**src/rtl/set_pkg.sv**
```systemverilog
// Shared definitions for the three-circle set scanner: mode codes, FSM states,
// field positions inside the packed centre/radius buses, and the distance helper.
package set_pkg;

    localparam logic [1:0] MODE_A   = 2'b00;
    localparam logic [1:0] MODE_AND = 2'b01;
    localparam logic [1:0] MODE_XOR = 2'b10;
    localparam logic [1:0] MODE_TWO = 2'b11;

    typedef enum logic [1:0] {
        ST_IDLE = 2'b00,
        ST_SCAN = 2'b01,
        ST_DONE = 2'b10
    } state_t;

    // LSB positions of each 4-bit coordinate in the centre bus
    localparam int XA_LSB = 20;
    localparam int YA_LSB = 16;
    localparam int XB_LSB = 12;
    localparam int YB_LSB = 8;
    localparam int XC_LSB = 4;
    localparam int YC_LSB = 0;

    // LSB positions of each 8-bit squared radius in the radius bus
    localparam int RA_LSB = 16;
    localparam int RB_LSB = 8;
    localparam int RC_LSB = 0;

    localparam logic [7:0] LAST_POS = 8'hFF;

    // Squared Euclidean distance with absolute (non-wrapping) differences.
    function automatic logic [8:0] sq_dist(input logic [3:0] px, input logic [3:0] py,
                                           input logic [3:0] cx, input logic [3:0] cy);
        logic [3:0] dx;
        logic [3:0] dy;
        logic [8:0] dx9;
        logic [8:0] dy9;
        dx  = (px >= cx) ? (px - cx) : (cx - px);
        dy  = (py >= cy) ? (py - cy) : (cy - py);
        dx9 = {5'b0, dx};
        dy9 = {5'b0, dy};
        return (dx9 * dx9) + (dy9 * dy9);
    endfunction

endpackage

```
**src/rtl/point_in_set.sv**
```systemverilog
// Combinational membership test of one grid position against the set region
// formed from circles A, B and C under the selected set operation.
module point_in_set
    import set_pkg::*;
(
    input  logic [23:0] central,
    input  logic [23:0] radius_square,
    input  logic [1:0]  mode,
    input  logic [7:0]  pos,
    output logic        hit
);

    logic [3:0] px;
    logic [3:0] py;
    logic       in_a;
    logic       in_b;
    logic       in_c;

    assign px = pos[7:4];
    assign py = pos[3:0];

    assign in_a = sq_dist(px, py, central[XA_LSB +: 4], central[YA_LSB +: 4])
                  <= {1'b0, radius_square[RA_LSB +: 8]};
    assign in_b = sq_dist(px, py, central[XB_LSB +: 4], central[YB_LSB +: 4])
                  <= {1'b0, radius_square[RB_LSB +: 8]};
    assign in_c = sq_dist(px, py, central[XC_LSB +: 4], central[YC_LSB +: 4])
                  <= {1'b0, radius_square[RC_LSB +: 8]};

    always_comb begin
        hit = 1'b0;
        case (mode)
            MODE_A:   hit = in_a;
            MODE_AND: hit = in_a & in_b;
            MODE_XOR: hit = in_a ^ in_b;
            MODE_TWO: hit = (in_a & in_b & ~in_c) | (in_a & ~in_b & in_c) | (~in_a & in_b & in_c);
            default:  hit = 1'b0;
        endcase
    end

endmodule

```
**src/rtl/set_scan_counter.sv**
```systemverilog
// Scans all 256 positions of the 16x16 grid after a start pulse and reports how
// many lie inside the configured set region, with a one-cycle valid pulse.
module set_scan_counter
    import set_pkg::*;
(
    input  logic        clk,
    input  logic        rst,
    input  logic        en,
    input  logic [23:0] central,
    input  logic [23:0] radius_square,
    input  logic [1:0]  mode,
    output logic        busy,
    output logic        valid,
    output logic [8:0]  candidate
);

    state_t      state_q, state_d;
    logic [7:0]  pos_q, pos_d;
    logic [8:0]  count_q, count_d;
    logic [23:0] central_q, central_d;
    logic [23:0] radius_q, radius_d;
    logic [1:0]  mode_q, mode_d;
    logic        busy_q, busy_d;
    logic        valid_q, valid_d;
    logic [8:0]  candidate_q, candidate_d;
    logic        hit;
    logic [8:0]  count_plus_hit;

    point_in_set u_point_in_set (
        .central       (central_q),
        .radius_square (radius_q),
        .mode          (mode_q),
        .pos           (pos_q),
        .hit           (hit)
    );

    assign count_plus_hit = count_q + {8'b0, hit};

    always_comb begin
        state_d     = state_q;
        pos_d       = pos_q;
        count_d     = count_q;
        central_d   = central_q;
        radius_d    = radius_q;
        mode_d      = mode_q;
        busy_d      = busy_q;
        valid_d     = 1'b0;
        candidate_d = candidate_q;

        case (state_q)
            ST_IDLE: begin
                if (en) begin
                    central_d = central;
                    radius_d  = radius_square;
                    mode_d    = mode;
                    pos_d     = 8'd0;
                    count_d   = 9'd0;
                    busy_d    = 1'b1;
                    state_d   = ST_SCAN;
                end
            end
            ST_SCAN: begin
                count_d = count_plus_hit;
                pos_d   = pos_q + 8'd1;
                // The final position's hit is folded straight into the result.
                if (pos_q == LAST_POS) begin
                    candidate_d = count_plus_hit;
                    valid_d     = 1'b1;
                    state_d     = ST_DONE;
                end
            end
            ST_DONE: begin
                busy_d  = 1'b0;
                state_d = ST_IDLE;
            end
            default: begin
                busy_d  = 1'b0;
                state_d = ST_IDLE;
            end
        endcase
    end

    always_ff @(posedge clk) begin
        if (rst) begin
            state_q     <= ST_IDLE;
            pos_q       <= 8'd0;
            count_q     <= 9'd0;
            central_q   <= 24'd0;
            radius_q    <= 24'd0;
            mode_q      <= MODE_A;
            busy_q      <= 1'b0;
            valid_q     <= 1'b0;
            candidate_q <= 9'd0;
        end else begin
            state_q     <= state_d;
            pos_q       <= pos_d;
            count_q     <= count_d;
            central_q   <= central_d;
            radius_q    <= radius_d;
            mode_q      <= mode_d;
            busy_q      <= busy_d;
            valid_q     <= valid_d;
            candidate_q <= candidate_d;
        end
    end

    assign busy      = busy_q;
    assign valid     = valid_q;
    assign candidate = candidate_q;

endmodule

```
**config.mk**
```make
export PLATFORM = asap7
export DESIGN_NAME = set_scan_counter
export DESIGN_NICKNAME = d
export VERILOG_FILES = /design/src/rtl/set_pkg.sv /design/src/rtl/point_in_set.sv /design/src/rtl/set_scan_counter.sv
export SDC_FILE = /design/constraint.sdc
export NUM_CORES = 1
export LEC_CHECK = 0
export BUFFER_PORTS_ARGS = -buffer_cell BUFx2_ASAP7_75t_R
export CORE_ASPECT_RATIO = 1.5
export CORE_MARGIN = 0.5
export CORE_UTILIZATION = 63
export CORNER = BC
export CTS_BUF_LIST = BUFx8_ASAP7_75t_R
export CTS_CLUSTER_DIAMETER = 8
export DETAILED_ROUTE_END_ITERATION = 7
export GPL_TIMING_DRIVEN = 0
export PLACE_DENSITY = 0.86
export SETUP_SLACK_MARGIN = 5.0
export SYNTH_ARGS = -nofsm -noshare
export SYNTH_HDL_FRONTEND = slang
export SYNTH_SLANG_ARGS = --single-unit
```
**constraint.sdc**
```tcl
# times in ps, capacitances in fF
create_clock -name clk -period 1130 [get_ports clk]
set_clock_uncertainty 10 [all_clocks]
set_input_delay 113 -clock clk [delete_from_list [all_inputs] [get_ports clk]]
set_output_delay 113 -clock clk [all_outputs]
set_load 1 [all_outputs]
```
==> results.toml, run 1 <==
[route]
top_signal_layer_used = "M5"
detail_route.first_pass.iterations = 4
route.m4.wl_um = 193
average_wire_per_standard_cell_um = 2.094
m3RoutedLength_um = 1514
via_count = 9765
route.antenna.remaining_nets = 0
drc = 0
first_iteration_detailed_routing_drc_count = 176
finalWirelength_um = 2618
via_per_inst = 7.812
wl_m2_um = 816

[placed_design]
post-place-cells = 1235
dpl_worst_slack_ps = 179.4
routabilityCongestion = 0.5883
place.detailed.hpwl_um = 2103
postPlaceCellArea_sq_um = 133.3
placement.io_buffers = 63

[cells_and_area]
syn_to_final_growth_pct = 8.477
post-route-cell-area_sq_um = 135.6
antenna_cells = 0
total_area_of_multi_input_combinational_cells_sq_um = 92.47
layout.nets = 1205
final_layout_size_suffix_gt1_share_pct = 38.70
nFillCells = 1050
sequential_cell_area_sq_um = 23.33
final_cell_count_no_fill = 1250

[die]
area_of_the_core_sq_um = 194.7
start_util_pct = 64.21
rows = 63
die_y_um = 18.25
top_level_ports = 64
die_width_um = 12.50
floorplan.die_area_sq_um = 228.2

[sta]
finalHoldViolCount = 0
finalSetupTns_ps = 0
drv_slew = 0
layout_worst_path_cycle_share_pct = 84.22
timing.final.crit_period_ps = 951.7
final-setup-viol-count = 0
slew_headroom_pct = 72.35
worst_pin_slew_ps = 88.48
finalWorstSetupSlack_ps = 178.3
achievable-frequency_mhz = 1051
rsz0062_at_grt = "no"

[hold_path]
min_path_type = "flop to flop"
timing.hold.worst_path_depth = 2
holdPathEnd = "candidate[1]$_SDFFE_PP0P_"
beginning_of_the_worst_hold_path = "candidate[1]$_SDFFE_PP0P_"

[power_and_ir_drop]
leakagePower_nw = 91.62
power_per_cell_area_mw_per_mm2 = 3488
irDropWorstVdd_v = 0.001261

[critical_path]
ff2ff_path_depth = 37
r2r_start = "pos_q[0]$_SDFFE_PP0P_"
timing.critical_path.to_type = "flop"
reg2reg_slack_ps = 178
critical_path_required_ps = 1156
crit_path_start_kind = "flop"
critical_path.reg2reg.endpoint = "count_q[7]$_SDFFE_PP0P_"
worst-setup-path-type = "flop to flop"
worst_path_max_delay_cell = "FAx1"
critical_path.startpoint = "pos_q[0]$_SDFFE_PP0P_"
cpPeakStageDelay_ps = 68
worstPathMaxFanout = 10
critical-path-top-cell-by-count = "FAx1"
crit_arrival_ps = 978

[logic_synthesis]
ys_warn_count = 1
postSynth.asyncResetShare_pct = 0
synth-seq-cells = 80
sequential_share_of_the_synthesized_area_pct = 18.66
synth_cell_types = 46
syn_avg_cell_area_sq_um = 0.1195
synth.top_cells.by_area = "DFFHQNx1, NAND2x1, OA211x2"
postSynth.topFlopCell = "DFFHQNx1"
synth.top_cell.area_share_pct = 18.66
synth_largest_area_cell = "DFFHQNx1"
syn-instance-count = 1046
syn-cell-area_sq_um = 125.0
mappedNetlistNets = 1131

[clock_network]
htreeDepth = 3
cts_root_buf = "BUFx8"
clock_latency_on_the_worst_skew_pair_ps = 44
cts_inserted_buffers = 9
cts-hold-fix-buffers = 0
cts_tree = "done"
cts.sinks = 80
cts_setup_buffers = 0
max-clock-path-buffers = 2
ctsResizeCount = 0
clkTransAtPathRegs_ps = 13

[global_route]
first_pass_grt_wire_length_um = 4203
grt_pass1_vias = 9165
largest_net_degree_at_the_start_of_global_routing = 15
grt.total_usage_pct = 14.20
gr-total-overflow = 0

[job]
max_cap_violations = 0

[status]
outcome = "complete, no violations"
-- stage by stage --
stage | hold slack (ps) | total power, mW | utilization, %
2_1_floorplan | 34.90 | 0.3639 | -
3_3_place_gp | 34.14 | 0.3890 | 68.46
3_5_place_dp | 34.45 | 0.3917 | 68.46
4_1_cts | 35.04 | 0.4728 | 69.65
5_1_grt | 36.91 | 0.4863 | 69.65
6_report | 35.04 | 0.4732 | 69.65
-- flip-flops by register name, indices dropped and copies added, names as in the netlist --
register   count
state_q        2
count_q        9
valid          1
central_q     24
candidate      9
radius_q      24
mode_q         2
busy           1
pos_q          8
-- where the power goes --
group | internal (mW) | total, mW | leakage, nW | switching (mW)
clock | 0.0396 | 0.0835 | 1.78 | 0.0438
combinational | 0.128 | 0.267 | 76.9 | 0.139
sequential | 0.115 | 0.122 | 13.0 | 0.00758
-- metal layers --
layer  track usage, %  up-vias
M1                  -     3820
M2              28.10     5312
M3              33.46      548
M4              2.078       85
M5              4.184        0
M6                  0        0
M7                  0        -
-- cells in the final DEF, fill, tap and decap left out, types with 3 or more instances in the layout --
master / synthesis / layout
INVx2: 5 / 5
AOI22x1: 8 / 8
AO22x1: 25 / 25
OR5x1: 5 / 5
MAJx2: 17 / 17
OA22x2: 4 / 4
OR4x1: 22 / 22
FAx1: 32 / 32
OA211x2: 78 / 78
XNOR2x2: 35 / 35
DFFHQNx1: 80 / 80
NAND3x1: 6 / 6
INVx3: 1 / 4
INVx1: 107 / 107
BUFx3: 3 / 3
OAI21x1: 17 / 17
OA21x2: 28 / 28
AO32x1: 13 / 13
AOI211x1: 9 / 9
NOR2x1: 39 / 39
NAND2x1: 118 / 118
AO221x1: 11 / 11
XOR2x2: 22 / 22
OR2x2: 14 / 14
AND2x2: 64 / 64
BUFx6f: 4 / 4
AND3x1: 39 / 39
AND5x1: 7 / 7
OA31x2: 4 / 4
NOR3x1: 3 / 3
AO21x1: 57 / 57
BUFx2: 46 / 109
AND4x1: 26 / 26
BUFx8: 0 / 9
AO211x2: 15 / 15
OR3x1: 40 / 40
AO31x2: 9 / 9
AOI21x1: 24 / 24
-- logic make-up (layout without fill, tap and decap cells) --
logic type                 count (synthesis)  in the layout  share of synthesized area [%]
adders and majority gates                 49             49                          7.008
AOI/OAI and AO/OA                        309            309                          31.27
buffers and inverters                    166            244                          7.393
xor gates and xnor gates                  57             57                          7.311
DFF                                       80             80                          18.66
and+or+nand+nor                          385            385                          28.36
-- final cells by class --
| class | instances | area share, % |
|---|---|---|
| buffer | 53 | 3.096 |
| clock buffer | 9 | 1.161 |
| clock inverter | 6 | 0.5590 |
| inverter | 113 | 3.719 |
| multi-input combinational | 800 | 68.17 |
| sequential | 80 | 17.20 |
| tap | 126 | 2.709 |
| timing repair buffer | 63 | 3.386 |
-- how the worst max path moves through the flow --
stage	endpoint	slack [ps]
after floorplan	candidate[7]$_SDFFE_PP0P_	266
after global placement	candidate[7]$_SDFFE_PP0P_	191
after detailed placement	count_q[7]$_SDFFE_PP0P_	179
after CTS	count_q[7]$_SDFFE_PP0P_	183
after global routing	count_q[7]$_SDFFE_PP0P_	152
final	count_q[7]$_SDFFE_PP0P_	178
-- critical path, delay by kind of cell, from the launching register on --
kind	cells	cell delay, ps
adder cells (fa/ha/maj)	6	258
AND/OR/NAND/NOR	11	200
AO/OA/AOI/OAI	8	158
XOR/XNOR	5	141
buffers and inverters	7	119
flip-flops	1	47
-- synth_stat cells, types with 3 or more instances --
cell type  instances
INVx1            107
AND3x1            39
BUFx2             46
BUFx3              3
XOR2x2            22
OA21x2            28
AO22x1            25
AO31x2             9
XNOR2x2           35
AO32x1            13
AND2x2            64
OAI21x1           17
NAND3x1            6
AND4x1            26
BUFx6f             4
AO21x1            57
NOR3x1             3
FAx1              32
AND5x1             7
MAJx2             17
OR4x1             22
OA211x2           78
DFFHQNx1          80
OA22x2             4
NOR2x1            39
AO221x1           11
OR2x2             14
AOI211x1           9
NAND2x1          118
AOI21x1           24
AOI22x1            8
AO211x2           15
OR5x1              5
OA31x2             4
OR3x1             40
INVx2              5
No activity file was read; power rests on OpenSTA's default activity.
==> run 2: changes to the inputs <==
- ABC_AREA: not set -> 1
- CORE_UTILIZATION: 63 -> 57
- PLACE_DENSITY: 0.86 -> 0.83
- clock period: 1130 -> 760 ps (I/O delays scaled with it)
==> results.toml, run 2 <==
[logic_synthesis]
syn_avg_cell_area_sq_um = 0.1107
synth_largest_area_cell = "DFFHQNx1"
sequential_share_of_the_synthesized_area_pct = 18.65
syn-instance-count = 1130
synth.top_cell.area_share_pct = 18.65
synth_cell_types = 44
synthTopCellsByCount = "INVx1, NOR2x1, NAND2x1, OAI21x1, OA21x2"
syn-cell-area_sq_um = 125.1
mappedNetlistNets = 1215
ys_warn_count = 1
postSynth.topFlopCell = "DFFHQNx1"
postSynth.asyncResetShare_pct = 0
synth-seq-cells = 80
synth.most_common_cell = "INVx1"
synth.top_cells.by_area = "DFFHQNx1, NOR2x1, NAND2x1"

[route]
drc = 0
route.antenna.remaining_nets = 0
first_iteration_detailed_routing_drc_count = 140
via_per_inst = 6.563
average_wire_per_standard_cell_um = 1.744
via_count = 9392
finalWirelength_um = 2495
detail_route.first_pass.iterations = 4

[cells_and_area]
reg_top3 = "central_q: 24 flops, radius_q: 24 flops"
mostFrequentLayoutCells = "INVx1, NOR2x1, NAND2x1"
final_layout_size_suffix_gt1_share_pct = 35.54
syn_to_final_growth_pct = 16.29
antenna_cells = 0
total_area_of_multi_input_combinational_cells_sq_um = 90.18
mostFrequentLayoutCell = "INVx1"
nFillCells = 1111
layout.nets = 1377
sequential_cell_area_sq_um = 23.36

[power_and_ir_drop]
irDropWorstVdd_v = 0.001413
power_per_cell_area_mw_per_mm2 = 6312
leakagePower_nw = 99.56
totalPowerFinal_uw = 918.0

[sta]
rsz0062_at_grt = "yes"
layout_worst_path_cycle_share_pct = 103.9
achievable-frequency_mhz = 1267
finalWorstSetupSlack_ps = -29.36
drv_slew = 0
finalHoldViolCount = 0
final-setup-viol-count = 18
slew_headroom_pct = 75.09
timing.final.crit_period_ps = 789.4
worst_pin_slew_ps = 79.72

[critical_path]
crit_arrival_ps = 821
worstPathMaxFanout = 5
critical_path_required_ps = 792
crit_path_start_kind = "flop"
worst_path_max_delay_cell = "FAx1"
critical-path-top-cell-by-count = "FAx1"
cp.buffers_inverters = 11
cpPeakStageDelay_ps = 42
worst-setup-path-type = "flop to flop"
timing.critical_path.to_type = "flop"
worst_path_dominant_cell_family = "adder cells"

[clock_network]
cts_inserted_buffers = 9
cts-hold-fix-buffers = 0
cts_tree = "done"
clkTransAtPathRegs_ps = 16
max-clock-path-buffers = 2
cts.sinks = 80
htreeDepth = 3
clock_latency_on_the_worst_skew_pair_ps = 44
cts_root_buf = "BUFx8"

[global_route]
grt.total_usage_pct = 12.75
gr-total-overflow = 0
largest_net_degree_at_the_start_of_global_routing = 17
first_pass_grt_wire_length_um = 4045
grt_pass1_vias = 9072

[placed_design]
routabilityCongestion = 0.5845
dpl_worst_slack_ps = -106.9
place.detailed.hpwl_um = 1970
placement.io_buffers = 62

[status]
violations = "setup timing"
outcome = "complete, but fails checks"

[die]
top_level_ports = 64
area_of_the_core_sq_um = 217.8
die_width_um = 13.09
die_y_um = 19.14
rows = 67
start_util_pct = 57.41
floorplan.die_area_sq_um = 250.6

[hold_path]
min_path_type = "flop to flop"

[job]
max_cap_violations = 0
[run 2: worst paths after layout]
path                            cells past startpoint                      start                         to  slack [ps]
worst max register to register                     42      pos_q[6]$_SDFFE_PP0P_    count_q[5]$_SDFFE_PP0P_         -29
worst min-delay path                                1  candidate[8]$_SDFFE_PP0P_  candidate[8]$_SDFFE_PP0P_          26
worst max-delay path                               42      pos_q[6]$_SDFFE_PP0P_    count_q[5]$_SDFFE_PP0P_         -29
worst min register to register                      1  candidate[8]$_SDFFE_PP0P_  candidate[8]$_SDFFE_PP0P_          26
[run 2: kinds of logic after synthesis]
logic type	Yosys count	share of synthesized area [%]
XOR/XNOR	41	5.304
flip-flops	80	18.65
AND/OR/NAND/NOR	393	30.03
buffers and inverters	240	10.00
adder cells (fa/ha/maj)	34	5.433
AO/OA/AOI/OAI	342	30.58
[run 2: metrics by stage]
stage	setup TNS [ps]	util, %	instances	area, sq um	hold WS [ps]
floorplan	-416.2	-	1130	125.4	23.99
global placement	-1456	61.45	1326	133.9	24.92
detailed placement	-1680	61.45	1326	133.9	25.12
CTS	-77.42	65.93	1413	143.6	25.56
global route	-904.5	66.76	1431	145.4	26.96
finish	-361.9	66.76	1431	145.4	25.77
[run 2: layout make-up]
cell class / instances / area share, %
Sequential cell: 80 / 16.06
Buffer: 31 / 2.005
Clock inverter: 7 / 0.6817
Clock buffer: 9 / 1.083
Multi-Input combinational cell: 810 / 62.01
Tap cell: 134 / 2.687
Inverter: 209 / 6.777
Timing Repair Buffer: 151 / 8.702
[run 2: layer usage]
metal,part of all wire (%),global-route usage [%],wire [um]
M7,0,0,0
M6,0,0,0
M5,1.9,2.404,48
M4,7.6,2.306,190
M3,59,31.01,1477
M2,31,24.87,779
[run 2: worst reg2reg max path, delay by kind of cell (launching register included)]
family,cells,stage delay [ps]
adders and majority gates,6,199
and+or+nand+nor,13,174
buffers and inverters,11,152
AOI/OAI and AO/OA,9,136
xor gates and xnor gates,3,77
DFF,1,41
[run 2: timing repair]
item | 4_1_cts | 5_1_grt
resized for setup | 21 | 5
endpoints found under the setup margin | 18 | 18
pin swaps | 67 | 32
setup buffers | 71 | 18
[run 2: power breakdown]
group,leakage [nW],internal (mW),total (mW),switching (mW)
logic,84.5,0.257,0.602,0.345
clock network,2.01,0.0619,0.136,0.0742
registers,13.1,0.171,0.180,0.00924
